===== src/rtl/spi_mem_arbiter.sv =====
// spi_mem_arbiter: shares one SPI flash/PSRAM memory controller between two requesters.
//   Port 0 is the CPU sequencer and port 1 is a secondary master (boot copy / DMA).
//   The arbiter serialises whole transactions. It returns read data and a one-cycle done
//   pulse to the owner, and a watchdog aborts any transaction that hangs.
// Ports:
//   clk_in, reset_n_in        clock (rising edge) and asynchronous active-low reset
//   req_in[1:0]               per-port request (bit p = port p)
//   addrN_in/typeN_in/wdataN_in  per-port address, type (0 idle, 1 imem rd, 2 dmem rd,
//                             3 dmem wr) and PSRAM write byte
//   gnt_out/done_out/err_out  one-hot owner, completion pulse, watchdog-abort pulse
//   rdata_out                 last read data (IMEM 16 bit, DMEM zero-extended byte)
//   mem_*_out / *_in          controller request and response interface
module spi_mem_arbiter #(
  parameter bit          RR_EN          = 1'b1,
  parameter int unsigned TIMEOUT_CYCLES = 4096,
  parameter int unsigned TO_W           = 13
) (
  input  logic        clk_in,
  input  logic        reset_n_in,
  input  logic [1:0]  req_in,
  input  logic [15:0] addr0_in,
  input  logic [15:0] addr1_in,
  input  logic [1:0]  type0_in,
  input  logic [1:0]  type1_in,
  input  logic [7:0]  wdata0_in,
  input  logic [7:0]  wdata1_in,
  output logic [1:0]  gnt_out,
  output logic [1:0]  done_out,
  output logic [1:0]  err_out,
  output logic [15:0] rdata_out,
  output logic [15:0] mem_addr_out,
  output logic        mem_addr_valid_out,
  output logic [1:0]  mem_type_out,
  output logic [7:0]  mem_wdata_out,
  input  logic        mem_busy_in,
  input  logic        flash_valid_in,
  input  logic [15:0] flash_data_in,
  input  logic        psram_valid_in,
  input  logic [7:0]  psram_data_in
);

  localparam logic [1:0] TypeIdle   = 2'd0;
  localparam logic [1:0] TypeImem   = 2'd1;
  localparam logic [1:0] TypeDmemRd = 2'd2;
  localparam logic [1:0] TypeDmemWr = 2'd3;

  localparam bit            ToEn   = (TIMEOUT_CYCLES != 0);
  localparam logic [TO_W-1:0] ToLast = TO_W'(TIMEOUT_CYCLES - 1);

  typedef enum logic [1:0] {StIdle, StIssue, StWait} state_e;

  state_e          state_q, state_d;
  logic [1:0]      gnt_q, gnt_d;
  logic [1:0]      done_q, done_d;
  logic [1:0]      err_q, err_d;
  logic [15:0]     rdata_q, rdata_d;
  logic [15:0]     addr_q, addr_d;
  logic [1:0]      type_q, type_d;
  logic [7:0]      wdata_q, wdata_d;
  logic            last_q, last_d;       // port granted most recently
  logic [TO_W-1:0] wd_q, wd_d;
  logic            busy_prev_q, busy_prev_d;

  logic valid0, valid1, pick1, complete, timeout;

  // Requests carrying type IDLE are never eligible.
  assign valid0 = req_in[0] && (type0_in != TypeIdle);
  assign valid1 = req_in[1] && (type1_in != TypeIdle);

  // Port 1 wins when it is alone, or on a tie when round-robin says it is its turn.
  assign pick1 = valid1 && (!valid0 || (RR_EN && !last_q));

  assign timeout = ToEn && (wd_q == ToLast);

  // State register.
  always_ff @(posedge clk_in or negedge reset_n_in) begin
    if (!reset_n_in) begin
      state_q     <= StIdle;
      gnt_q       <= 2'b00;
      done_q      <= 2'b00;
      err_q       <= 2'b00;
      rdata_q     <= 16'h0000;
      addr_q      <= 16'h0000;
      type_q      <= TypeIdle;
      wdata_q     <= 8'h00;
      last_q      <= 1'b1;
      wd_q        <= '0;
      busy_prev_q <= 1'b0;
    end else begin
      state_q     <= state_d;
      gnt_q       <= gnt_d;
      done_q      <= done_d;
      err_q       <= err_d;
      rdata_q     <= rdata_d;
      addr_q      <= addr_d;
      type_q      <= type_d;
      wdata_q     <= wdata_d;
      last_q      <= last_d;
      wd_q        <= wd_d;
      busy_prev_q <= busy_prev_d;
    end
  end

  // Next-state logic.
  always_comb begin
    state_d     = state_q;
    gnt_d       = gnt_q;
    done_d      = 2'b00;
    err_d       = 2'b00;
    rdata_d     = rdata_q;
    addr_d      = addr_q;
    type_d      = type_q;
    wdata_d     = wdata_q;
    last_d      = last_q;
    wd_d        = wd_q;
    busy_prev_d = mem_busy_in;
    complete    = 1'b0;

    unique case (type_q)
      TypeImem:   complete = flash_valid_in;
      TypeDmemRd: complete = psram_valid_in;
      TypeDmemWr: complete = busy_prev_q && !mem_busy_in;  // busy falling edge
      default:    complete = 1'b0;
    endcase

    unique case (state_q)
      StIdle: begin
        if ((valid0 || valid1) && !mem_busy_in) begin
          gnt_d   = pick1 ? 2'b10 : 2'b01;
          addr_d  = pick1 ? addr1_in : addr0_in;
          type_d  = pick1 ? type1_in : type0_in;
          wdata_d = pick1 ? wdata1_in : wdata0_in;
          last_d  = pick1;
          wd_d    = '0;
          state_d = StIssue;
        end
      end
      StIssue: begin
        if (timeout) begin
          done_d  = gnt_q;
          err_d   = gnt_q;
          gnt_d   = 2'b00;
          state_d = StIdle;
        end else begin
          wd_d = wd_q + TO_W'(1);
          if (mem_busy_in) state_d = StWait;
        end
      end
      StWait: begin
        // Completion takes precedence over a coincident watchdog expiry.
        if (complete) begin
          if (type_q == TypeImem) rdata_d = flash_data_in;
          else if (type_q == TypeDmemRd) rdata_d = {8'h00, psram_data_in};
          done_d  = gnt_q;
          gnt_d   = 2'b00;
          state_d = StIdle;
        end else if (timeout) begin
          done_d  = gnt_q;
          err_d   = gnt_q;
          gnt_d   = 2'b00;
          state_d = StIdle;
        end else begin
          wd_d = wd_q + TO_W'(1);
        end
      end
      default: state_d = StIdle;
    endcase
  end

  // Output logic.
  always_comb begin
    mem_addr_valid_out = 1'b0;
    unique case (state_q)
      StIssue: mem_addr_valid_out = 1'b1;
      default: mem_addr_valid_out = 1'b0;
    endcase
    gnt_out       = gnt_q;
    done_out      = done_q;
    err_out       = err_q;
    rdata_out     = rdata_q;
    mem_addr_out  = addr_q;
    mem_type_out  = type_q;
    mem_wdata_out = wdata_q;
  end

endmodule


===== config.mk =====
export PLATFORM = asap7
export DESIGN_NAME = spi_mem_arbiter
export DESIGN_NICKNAME = d
export VERILOG_FILES = /design/src/rtl/spi_mem_arbiter.sv
export SDC_FILE = /design/constraint.sdc
export NUM_CORES = 1
export LEC_CHECK = 0
export BUFFER_PORTS_ARGS = -buffer_cell BUFx3_ASAP7_75t_R
export CAP_MARGIN = 20
export CORE_ASPECT_RATIO = 1.1
export CORE_MARGIN = 2
export CORE_UTILIZATION = 50
export CORNER = BC
export DETAILED_ROUTE_END_ITERATION = 8
export MAX_ROUTING_LAYER = M5
export PLACE_DENSITY = 0.88
export REMOVE_ABC_BUFFERS = 1
export SLEW_MARGIN = 10
export SYNTH_ARGS = -nofsm -noshare
export SYNTH_HDL_FRONTEND = slang
export SYNTH_SLANG_ARGS = --single-unit

===== constraint.sdc =====
# times in ps, capacitances in fF
create_clock -name clk_in -period 263 [get_ports clk_in]
set_input_delay 52.6 -clock clk_in [delete_from_list [all_inputs] [get_ports clk_in]]
set_output_delay 52.6 -clock clk_in [all_outputs]
set_load 1 [all_outputs]

==> results.py, run 1 <==
metrics = {
    "clock_network": {
        "htree_levels": 3,
        "ctsHoldBuffers": 0,
        "count_of_cells_resized_by_post_cts_repair": 0,
        "clock_tree.root_cell": "BUFx2_ASAP7_75t_R",
        "cts_tree": "done",
        "path_clk_slew_ps": 23,
        "cts_sinks": 65,
        "cts_buffers": 9,
        "cts_buffer_depth": 2,
        "postCtsSetupRepairBufs": 0,
        "clock_latency_ps": 45,
    },
    "detailed_routing": {
        "detail_route.first_pass.iterations": 3,
        "remaining_routing_drc_violations": 0,
        "detail-route-antenna-nets": 0,
        "wire_per_inst_um": 1.84,
        "first_iter_violations": 63,
        "num_vias": 4110,
        "drt_wl_total_um": 1230,
        "via_per_inst": 6.15,
    },
    "global_route": {
        "grt_pass1_vias": 3914,
        "grt_max_degree": 49,
        "globalRouteOverflowTotal": 0,
        "gr-usage-all-layers_pct": 9.66,
        "first_pass_grt_wire_length_um": 1910,
    },
    "floorplan": {
        "die_x_um": 13.7,
        "floorplan.rows": 38,
        "design.portCount": 132,
        "die_area_um2": 201,
        "start_util_pct": 52.4,
        "design.core.area_um2": 98.6,
        "die_height_um": 14.7,
    },
    "placed_design": {
        "dp_slack_ps": 11.9,
        "detailedPlacementHpwl_um": 1020,
        "placement.cell_area_um2": 67.9,
        "number_of_buffers_inserted_by_port_buffering": 131,
        "gp_congestion": 0.620,
    },
    "critical_path": {
        "worst_path_max_delay_cell": "DFFASRHQNx1_ASAP7_75t_R",
        "path_class": "flip-flop to flip-flop",
        "cp.arrival_ps": 287,
        "crit_required_ps": 297,
        "worst_r2r_path_depth": 7,
        "path_buf_inv": 1,
        "crit_path_end_kind": "flip-flop",
        "cp_cell_sequence": "OR5x1, OR5x1, OA211x2, AOI211x1, BUFx3, OR3x1, AND3x1",
        "critical-path-top-delay-family": "simple AND/OR/NAND/NOR gates",
        "critical_path_depth": 7,
        "critPathLaunchType": "flip-flop",
        "timing.critical_path.mode_cell": "OR5x1_ASAP7_75t_R",
        "delay_of_the_slowest_critical_path_stage_ps": 54,
        "worst-path-max-fanout": 15,
    },
    "pwr": {
        "p_seq_share_pct": 36.5,
        "p_sw_uw": 670,
        "lkg_pwr_nw": 35.6,
        "power_share_of_the_clock_group_pct": 14.1,
        "internal_power_mw": 1.16,
        "power.ir.vdd_worst_mv": 8.55,
        "power.switching_fraction_pct": 36.7,
        "pwr_density_cell_nw_per_um2": 26300,
        "power_frac_comb_pct": 49.4,
    },
    "sta": {
        "worst_clock_skew_ps": 4.02,
        "max_clock_freq_ghz": 3.95,
        "time_the_worst_path_needs_with_i_o_delays_and_setup_ps": 253,
        "setup_viol": 0,
        "total_count_of_hold_check_failures_in_the_final_report": 0,
        "sum_of_negative_setup_slack_ps": 0,
        "final_slew_viol_count": 0,
        "grt_setup_unrepaired": "false",
        "hold_ws_ps": 7.41,
        "max_slew.worst_pin.slew_ps": 138,
        "period_share_pct": 96.2,
        "worst_slack_ps": 10.0,
        "maxSlewHeadroom_pct": 56.8,
    },
    "final_layout": {
        "insertedDiodeCount": 0,
        "area_growth_syn_to_layout_pct": 34.4,
        "layout.cell_area.non_filler_um2": 69.5,
        "finalNetCount": 670,
        "final_core_occ_pct": 70.5,
        "fillers": 530,
        "drive_above_1_share_pct": 37.5,
    },
    "logic_synthesis": {
        "share_of_synthesized_area_occupied_by_flip_flops_and_latches_pct": 47.7,
        "postSynthRegisterBits": 65,
        "synthesis.area_per_instance_um2": 0.134,
        "netlist_area_um2": 51.7,
        "postSynthCellCount": 387,
        "yosys_warnings": 1,
        "synth_cell_type_count": 24,
    },
    "hold_path": {
        "timing.hold.worst_path_depth": 1,
        "hp-class": "input pin to flip-flop",
    },
    "flow_run": {
        "drv.max_cap_violation_count": 0,
    },
    "status": {
        "run_status": "finished clean",
    },
}
==> path summary, 6_finish.rpt <==
check                      slack, ps   startpoint     endpoint
setup reg to reg                  10      wd_q[4]      wd_q[4]
hold / removal                     7  mem_busy_in  busy_prev_q
setup / recovery                  10      wd_q[4]      wd_q[4]
max in group asynchronous        182   reset_n_in       last_q
hold reg to reg                   36   gnt_out[0]  done_out[0]
min in group asynchronous         11   reset_n_in   err_out[0]
==> sequential cells by signal, summed over array words and instances (netlist names) <==
name and flops:
mem_addr_out 16, rdata_out 16, wd_q 13, mem_wdata_out 8, done_out 2, err_out 2
gnt_out 2, mem_type_out 2, state_q 2, busy_prev_q 1, last_q 1
==> routing by layer <==
layer	global-route usage [%]	wire length (um)	vias up
M1	-	-	1603
M2	14.5	420	2149
M3	13.7	545	294
M4	4.75	181	64
M5	3.76	83	0
M6	-	0	0
M7	-	0	-
==> final cells by class <==
type	count	area (um2)	share of cell area (%)
clock inverter	1	0.0729	0.105
tie	65	2.84	4.09
timing repair buffer	145	12.8	18.4
sequential	65	24.6	35.5
clock buffer	15	1.52	2.18
multi-input combinational	216	21.7	31.2
inverter	85	3.72	5.35
tap	76	2.22	3.19
==> cells by family (layout without fill, tap and decap cells) <==
group,after synthesis,count (layout),synth area share (%)
flip-flops,65,65,47.7
other,1,65,0.0846
AO/OA/AOI/OAI,128,128,26.6
buffers and inverters,105,246,10.3
AND/OR/NAND/NOR,88,88,15.3
==> worst register-to-register path, stage by stage, from the launching register on <==
cell                     delay (ps)
DFFASRHQNx1_ASAP7_75t_R          54
OR5x1_ASAP7_75t_R                39
OR5x1_ASAP7_75t_R                43
OA211x2_ASAP7_75t_R              28
AOI211x1_ASAP7_75t_R             11
BUFx3_ASAP7_75t_R                27
OR3x1_ASAP7_75t_R                21
AND3x1_ASAP7_75t_R               19
==> power groups by stage <==
stage | logic, mW | clock network (mW) | registers, mW
floorplan | 0.556 | 0 | 0.682
global placement | 0.894 | 0 | 0.677
detailed placement | 0.910 | 0 | 0.679
CTS | 0.912 | 0.259 | 0.668
global route | 0.951 | 0.272 | 0.677
finish | 0.903 | 0.257 | 0.668
==> Yosys cell counts <==
master / n / share of area (%)
AND2x2_ASAP7_75t_R: 5 / 0.85
AND3x1_ASAP7_75t_R: 24 / 4.1
AO21x1_ASAP7_75t_R: 33 / 5.6
AO22x1_ASAP7_75t_R: 2 / 0.51
AO32x1_ASAP7_75t_R: 1 / 0.23
AOI211x1_ASAP7_75t_R: 2 / 0.68
AOI21x1_ASAP7_75t_R: 28 / 6.3
BUFx2_ASAP7_75t_R: 17 / 2.4
BUFx3_ASAP7_75t_R: 1 / 0.17
BUFx6f_ASAP7_75t_R: 2 / 0.56
DFFASRHQNx1_ASAP7_75t_R: 65 / 48
INVx1_ASAP7_75t_R: 85 / 7.2
NAND2x1_ASAP7_75t_R: 37 / 6.3
NAND3x1_ASAP7_75t_R: 1 / 0.31
NOR2x1_ASAP7_75t_R: 4 / 0.68
OA211x2_ASAP7_75t_R: 28 / 6.3
OA21x2_ASAP7_75t_R: 24 / 4.7
OAI21x1_ASAP7_75t_R: 10 / 2.3
OR2x2_ASAP7_75t_R: 3 / 0.51
OR3x1_ASAP7_75t_R: 7 / 1.2
OR3x2_ASAP7_75t_R: 1 / 0.20
OR4x1_ASAP7_75t_R: 3 / 0.59
OR5x1_ASAP7_75t_R: 3 / 0.68
TIEHIx1_ASAP7_75t_R: 1 / 0.085
==> metrics by stage <==
| stage | instances | total power [mW] |
|---|---|---|
| after floorplan | 431 | 1.24 |
| after global placement | 652 | 1.57 |
| after detailed placement | 652 | 1.59 |
| after CTS | 668 | 1.84 |
| after global routing | 668 | 1.90 |
| final | 668 | 1.83 |
==> cells in the final DEF, fill, tap and decap left out <==
cell type                instances
BUFx3_ASAP7_75t_R              143
OR5x1_ASAP7_75t_R                3
OA21x2_ASAP7_75t_R              24
OR4x1_ASAP7_75t_R                3
INVx1_ASAP7_75t_R               85
DFFASRHQNx1_ASAP7_75t_R         65
AOI211x1_ASAP7_75t_R             2
OA211x2_ASAP7_75t_R             28
NAND3x1_ASAP7_75t_R              1
OR2x2_ASAP7_75t_R                3
AO22x1_ASAP7_75t_R               2
AND2x2_ASAP7_75t_R               5
OR3x2_ASAP7_75t_R                1
AO32x1_ASAP7_75t_R               1
AND3x1_ASAP7_75t_R              24
TIEHIx1_ASAP7_75t_R             65
BUFx8_ASAP7_75t_R                1
OR3x1_ASAP7_75t_R                7
BUFx12_ASAP7_75t_R               2
AOI21x1_ASAP7_75t_R             28
NAND2x1_ASAP7_75t_R             37
OAI21x1_ASAP7_75t_R             10
BUFx2_ASAP7_75t_R               12
BUFx6f_ASAP7_75t_R               2
AO21x1_ASAP7_75t_R              33
INVx3_ASAP7_75t_R                1
NOR2x1_ASAP7_75t_R               4
Power figures use the tool's default switching activity.
==> inputs of run 2 (changes only) <==
PLACE_DENSITY = unset   (was 0.88)
PLACE_DENSITY_LB_ADDON = 0.15   (was unset)
==> run 2 against run 1 <==
Net effect: critical endpoint unchanged; highest routed layer unchanged; clock skew decreased by 0.93 ps; combinational power shrank 1%; clock-buffer cell count unchanged; flip-flop and latch count stayed put; design area is 0.21% lower; total power decreased by 0.30%.
==> results.py, run 2 (synthesized netlist as in run 1, its figures left out) <==
metrics = {
    "final_layout": {
        "mostFrequentLayoutCell": "BUFx3_ASAP7_75t_R",
        "area_growth_syn_to_layout_pct": 34.1,
        "insertedDiodeCount": 0,
        "multi_input_area_um2": 21.7,
        "fillers": 543,
        "stdcell_count": 667,
        "finalNetCount": 669,
        "area.sequential_um2": 24.6,
        "mostFrequentLayoutCells": "143 x BUFx3_ASAP7_75t_R, 85 x INVx1_ASAP7_75t_R, 65 x DFFASRHQNx1_ASAP7_75t_R, 65 x TIEHIx1_ASAP7_75t_R, 37 x NAND2x1_ASAP7_75t_R",
        "drive_above_1_share_pct": 37.4,
    },
    "placed_design": {
        "detailedPlacementHpwl_um": 985,
        "dp_slack_ps": 13.8,
        "gp_congestion": 0.600,
        "number_of_buffers_inserted_by_port_buffering": 131,
        "placedCellCount": 651,
    },
    "critical_path": {
        "crit_required_ps": 296,
        "cp.arrival_ps": 288,
        "path_class": "flip-flop to flip-flop",
        "critPathLaunchType": "flip-flop",
        "worst-path-max-fanout": 15,
        "crit_path_end_kind": "flip-flop",
    },
    "floorplan": {
        "die_height_um": 14.7,
        "start_util_pct": 52.4,
        "die_x_um": 13.7,
        "die_area_um2": 201,
        "floorplan.rows": 38,
        "design.core.area_um2": 98.6,
        "design.portCount": 132,
    },
    "detailed_routing": {
        "detail-route-antenna-nets": 0,
        "via_per_inst": 6.11,
        "drt_wl_total_um": 1210,
        "first_iter_violations": 128,
        "num_vias": 4074,
        "detail_route.first_pass.iterations": 4,
        "route.top_layer_used": "M5",
        "remaining_routing_drc_violations": 0,
        "wire_per_inst_um": 1.81,
        "routed-wl-m3_um": 511,
        "m4RoutedLength_um": 193,
        "route.layer.m2.wl_um": 415,
    },
    "sta": {
        "max_clock_freq_ghz": 3.92,
        "worst_slack_ps": 8.02,
        "max_slew.worst_pin.slew_ps": 108,
        "grt_setup_unrepaired": "false",
        "setup_viol": 0,
        "period_share_pct": 96.9,
        "hold_ws_ps": 6.17,
        "worst_clock_skew_ps": 3.08,
        "final_slew_viol_count": 0,
        "time_the_worst_path_needs_with_i_o_delays_and_setup_ps": 255,
        "total_count_of_hold_check_failures_in_the_final_report": 0,
        "maxSlewHeadroom_pct": 66.3,
    },
    "clock_network": {
        "clock_latency_ps": 45,
        "ctsHoldBuffers": 0,
        "cts_buffer_depth": 2,
        "cts_buffers": 9,
        "cts_tree": "done",
        "cts_sinks": 65,
        "path_clk_slew_ps": 22,
        "postCtsSetupRepairBufs": 0,
        "clock_tree.root_cell": "BUFx2_ASAP7_75t_R",
        "count_of_cells_resized_by_post_cts_repair": 0,
        "htree_levels": 3,
    },
    "global_route": {
        "gr-usage-all-layers_pct": 9.69,
        "globalRouteOverflowTotal": 0,
        "first_pass_grt_wire_length_um": 1910,
        "grt_max_degree": 46,
        "grt_pass1_vias": 3762,
    },
    "status": {
        "run_status": "finished clean",
    },
    "flow_run": {
        "drv.max_cap_violation_count": 0,
    },
    "hold_path": {
        "hp-class": "input pin to flip-flop",
    },
    "pwr": {
        "power.ir.vdd_worst_mv": 9.23,
        "lkg_pwr_nw": 35.5,
        "pwr_density_cell_nw_per_um2": 26300,
        "totalPowerFinal_mw": 1.82,
    },
}
-- run 2: cell count changes in the layout (fill, tap and decap cells not counted) --
cell | previous run | this run
BUFx6f_ASAP7_75t_R | 2 | 1
-- run 2: final timing paths --
check / from / to / slack [ps] / depth (start not counted)
setup reg to reg: wd_q[3] / wd_q[4] / 8 / 7
setup / recovery: wd_q[3] / wd_q[4] / 8 / 7
min in group asynchronous: reset_n_in / wd_q[9] / 18 / 1
max in group asynchronous: reset_n_in / mem_wdata_out[0] / 179 / 2
hold reg to reg: gnt_out[1] / done_out[1] / 39 / 1
hold / removal: mem_busy_in / busy_prev_q / 6 / 1
-- run 2: worst max-delay path, stage by stage, from the launching register on --
cell and delay, ps:
DFFASRHQNx1_ASAP7_75t_R 55, OR5x1_ASAP7_75t_R 37, OR5x1_ASAP7_75t_R 43, OA211x2_ASAP7_75t_R 28, AOI211x1_ASAP7_75t_R 10, BUFx3_ASAP7_75t_R 25
OR3x1_ASAP7_75t_R 20, AND3x1_ASAP7_75t_R 18
-- run 2: where the power goes --
group	total [mW]	internal (mW)	leakage [nW]	switching, mW
sequential	0.670	0.556	7.41	0.114
clock	0.258	0.130	1.18	0.129
combinational	0.893	0.467	26.9	0.426
-- run 2: final cells by class --
| class | instances | area share, % |
|---|---|---|
| Multi-Input combinational cell | 216 | 31.3 |
| Tie cell | 65 | 4.10 |
| Timing Repair Buffer | 144 | 18.3 |
| Clock buffer | 15 | 2.19 |
| Clock inverter | 1 | 0.105 |
| Tap cell | 76 | 3.20 |
| Inverter | 85 | 5.36 |
| Sequential cell | 65 | 35.5 |
-- run 2: metal layers --
layer	up-vias	global-route usage, %
M4	70	5.64
M1	1601	-
M2	2098	14.8
M3	305	12.9
M6	0	-
M5	0	3.82
M7	-	-
-- run 2: per-stage QoR --
stage	TNS (ps)	util [%]	cell area [um2]
floorplan	-153	-	52.9
global placement	0	68.7	67.8
detailed placement	0	68.7	67.8
CTS	0	70.3	69.3
global route	0	70.3	69.3
finish	0	70.3	69.3
==> inputs of run 3 (changes only) <==
CTS_BUF_LIST = BUFx4_ASAP7_75t_R BUFx8_ASAP7_75t_R BUFx16f_ASAP7_75t_R   (was unset)
==> run 3 against run 2 <==
Net effect: setup slack worse by 0.29 ps; worst hold slack better by 1.7 ps; maximum frequency fell by 0.12%; combinational power barely moved; design area unchanged; clock power barely moved; critical path type unchanged; largest cell class unchanged; largest power group unchanged.
==> results.py, run 3 (synthesized netlist as in run 1, its figures left out) <==
metrics = {
    "clock_network": {
        "postCtsSetupRepairBufs": 0,
        "clock_latency_ps": 45,
        "cts_tree": "done",
        "clock_tree.root_cell": "BUFx4_ASAP7_75t_R",
        "ctsHoldBuffers": 0,
        "cts_sinks": 65,
        "htree_levels": 3,
        "cts_buffers": 9,
        "path_clk_slew_ps": 15,
        "count_of_cells_resized_by_post_cts_repair": 0,
        "cts_buffer_depth": 2,
    },
    "global_route": {
        "grt_max_degree": 46,
        "grt_pass1_vias": 3765,
        "gr-usage-all-layers_pct": 9.73,
        "first_pass_grt_wire_length_um": 1910,
        "globalRouteOverflowTotal": 0,
    },
    "critical_path": {
        "crit_required_ps": 295,
        "delay_of_the_slowest_critical_path_stage_ps": 54,
        "path_buf_inv": 1,
        "worst_path_max_delay_cell": "DFFASRHQNx1_ASAP7_75t_R",
        "critPathLaunchType": "flip-flop",
        "crit_path_end_kind": "flip-flop",
        "cp.arrival_ps": 288,
        "timing.critical_path.mode_cell": "OR5x1_ASAP7_75t_R",
        "reg2reg_slack_ps": 8,
        "worst-path-max-fanout": 15,
        "cp_cell_sequence": "OR5x1, OR5x1, OA211x2, AOI211x1, BUFx3, OR3x1, AND3x1",
        "critical-path-top-delay-family": "simple AND/OR/NAND/NOR gates",
        "path_class": "flip-flop to flip-flop",
    },
    "final_layout": {
        "drive_above_1_share_pct": 37.4,
        "area_growth_syn_to_layout_pct": 34.1,
        "mostFrequentLayoutCells": "143 x BUFx3_ASAP7_75t_R, 85 x INVx1_ASAP7_75t_R, 65 x DFFASRHQNx1_ASAP7_75t_R, 65 x TIEHIx1_ASAP7_75t_R, 37 x NAND2x1_ASAP7_75t_R",
        "mostFrequentLayoutCell": "BUFx3_ASAP7_75t_R",
        "finalNetCount": 669,
        "layout.cell_area.non_filler_um2": 69.3,
        "insertedDiodeCount": 0,
    },
    "sta": {
        "grt_setup_unrepaired": "false",
        "total_count_of_hold_check_failures_in_the_final_report": 0,
        "max_slew.worst_pin.slew_ps": 110,
        "max_clock_freq_ghz": 3.92,
        "worst_slack_ps": 7.73,
        "sum_of_negative_setup_slack_ps": 0,
        "time_the_worst_path_needs_with_i_o_delays_and_setup_ps": 255,
        "final_slew_viol_count": 0,
        "maxSlewHeadroom_pct": 65.5,
        "period_share_pct": 97.1,
        "setup_viol": 0,
        "worst_clock_skew_ps": 2.26,
    },
    "detailed_routing": {
        "first_iter_violations": 123,
        "remaining_routing_drc_violations": 0,
        "num_vias": 4038,
        "via_per_inst": 6.05,
        "drt_wl_total_um": 1210,
        "wire_per_inst_um": 1.82,
        "detail_route.first_pass.iterations": 4,
        "detail-route-antenna-nets": 0,
    },
    "pwr": {
        "pwr_density_cell_nw_per_um2": 26300,
        "lkg_pwr_nw": 35.5,
        "power.ir.vdd_worst_mv": 10.2,
    },
    "floorplan": {
        "start_util_pct": 52.4,
        "design.core.area_um2": 98.6,
        "die_height_um": 14.7,
        "die_area_um2": 201,
        "die_x_um": 13.7,
        "floorplan.rows": 38,
        "design.portCount": 132,
    },
    "placed_design": {
        "gp_congestion": 0.600,
        "placement.cell_area_um2": 67.8,
        "detailedPlacementHpwl_um": 985,
        "dp_slack_ps": 13.8,
        "number_of_buffers_inserted_by_port_buffering": 131,
    },
    "flow_run": {
        "drv.max_cap_violation_count": 0,
    },
    "status": {
        "run_status": "finished clean",
    },
    "hold_path": {
        "hp-class": "input pin to flip-flop",
    },
}
[run 3: cell types whose count changed in the layout (fill, tap and decap cells not counted)]
cell and change:
BUFx12_ASAP7_75t_R -2, BUFx2_ASAP7_75t_R -12, BUFx4_ASAP7_75t_R +12, INVx2_ASAP7_75t_R +2
[run 3: stage by stage]
step,hold WS (ps),total power [mW],cells,utilization [%]
after global routing,3.95,1.90,667,70.3
after floorplan,26.8,1.24,431,-
after detailed placement,39.3,1.58,651,68.7
final,7.83,1.82,667,70.3
after CTS,5.92,1.84,667,70.3
after global placement,39.0,1.57,651,68.7
[run 3: report_power, final]
part           switching (mW)  internal [mW]
Clock                   0.130          0.129
Sequential              0.114          0.559
Combinational           0.426          0.467
Total                   0.669           1.16
[run 3: path summary, 6_finish.rpt]
check,start,end,depth (start not counted)
hold / removal,mem_busy_in,busy_prev_q,1
max in group asynchronous,reset_n_in,mem_wdata_out[0],2
setup / recovery,wd_q[3],wd_q[4],7
hold reg to reg,gnt_out[1],done_out[1],1
min in group asynchronous,reset_n_in,wd_q[9],1
setup reg to reg,wd_q[3],wd_q[4],7
[run 3: per-layer routing]
layer / wire length (um) / vias up / GRT usage [%]
M5: 87 / 0 / 3.86
M4: 184 / 67 / 5.68
M7: 0 / - / -
M3: 519 / 274 / 12.9
M6: 0 / 0 / -
M1: - / 1601 / -
M2: 423 / 2096 / 14.8
[run 3: cell type report]
cell class / instances / area [um2]
clock buffer: 13 / 1.40
tie: 65 / 2.84
inverter: 85 / 3.72
timing repair buffer: 144 / 12.7
fill: 541 / 29.3
sequential: 65 / 24.6
tap: 76 / 2.22
multi-input combinational: 216 / 21.7
clock inverter: 3 / 0.190
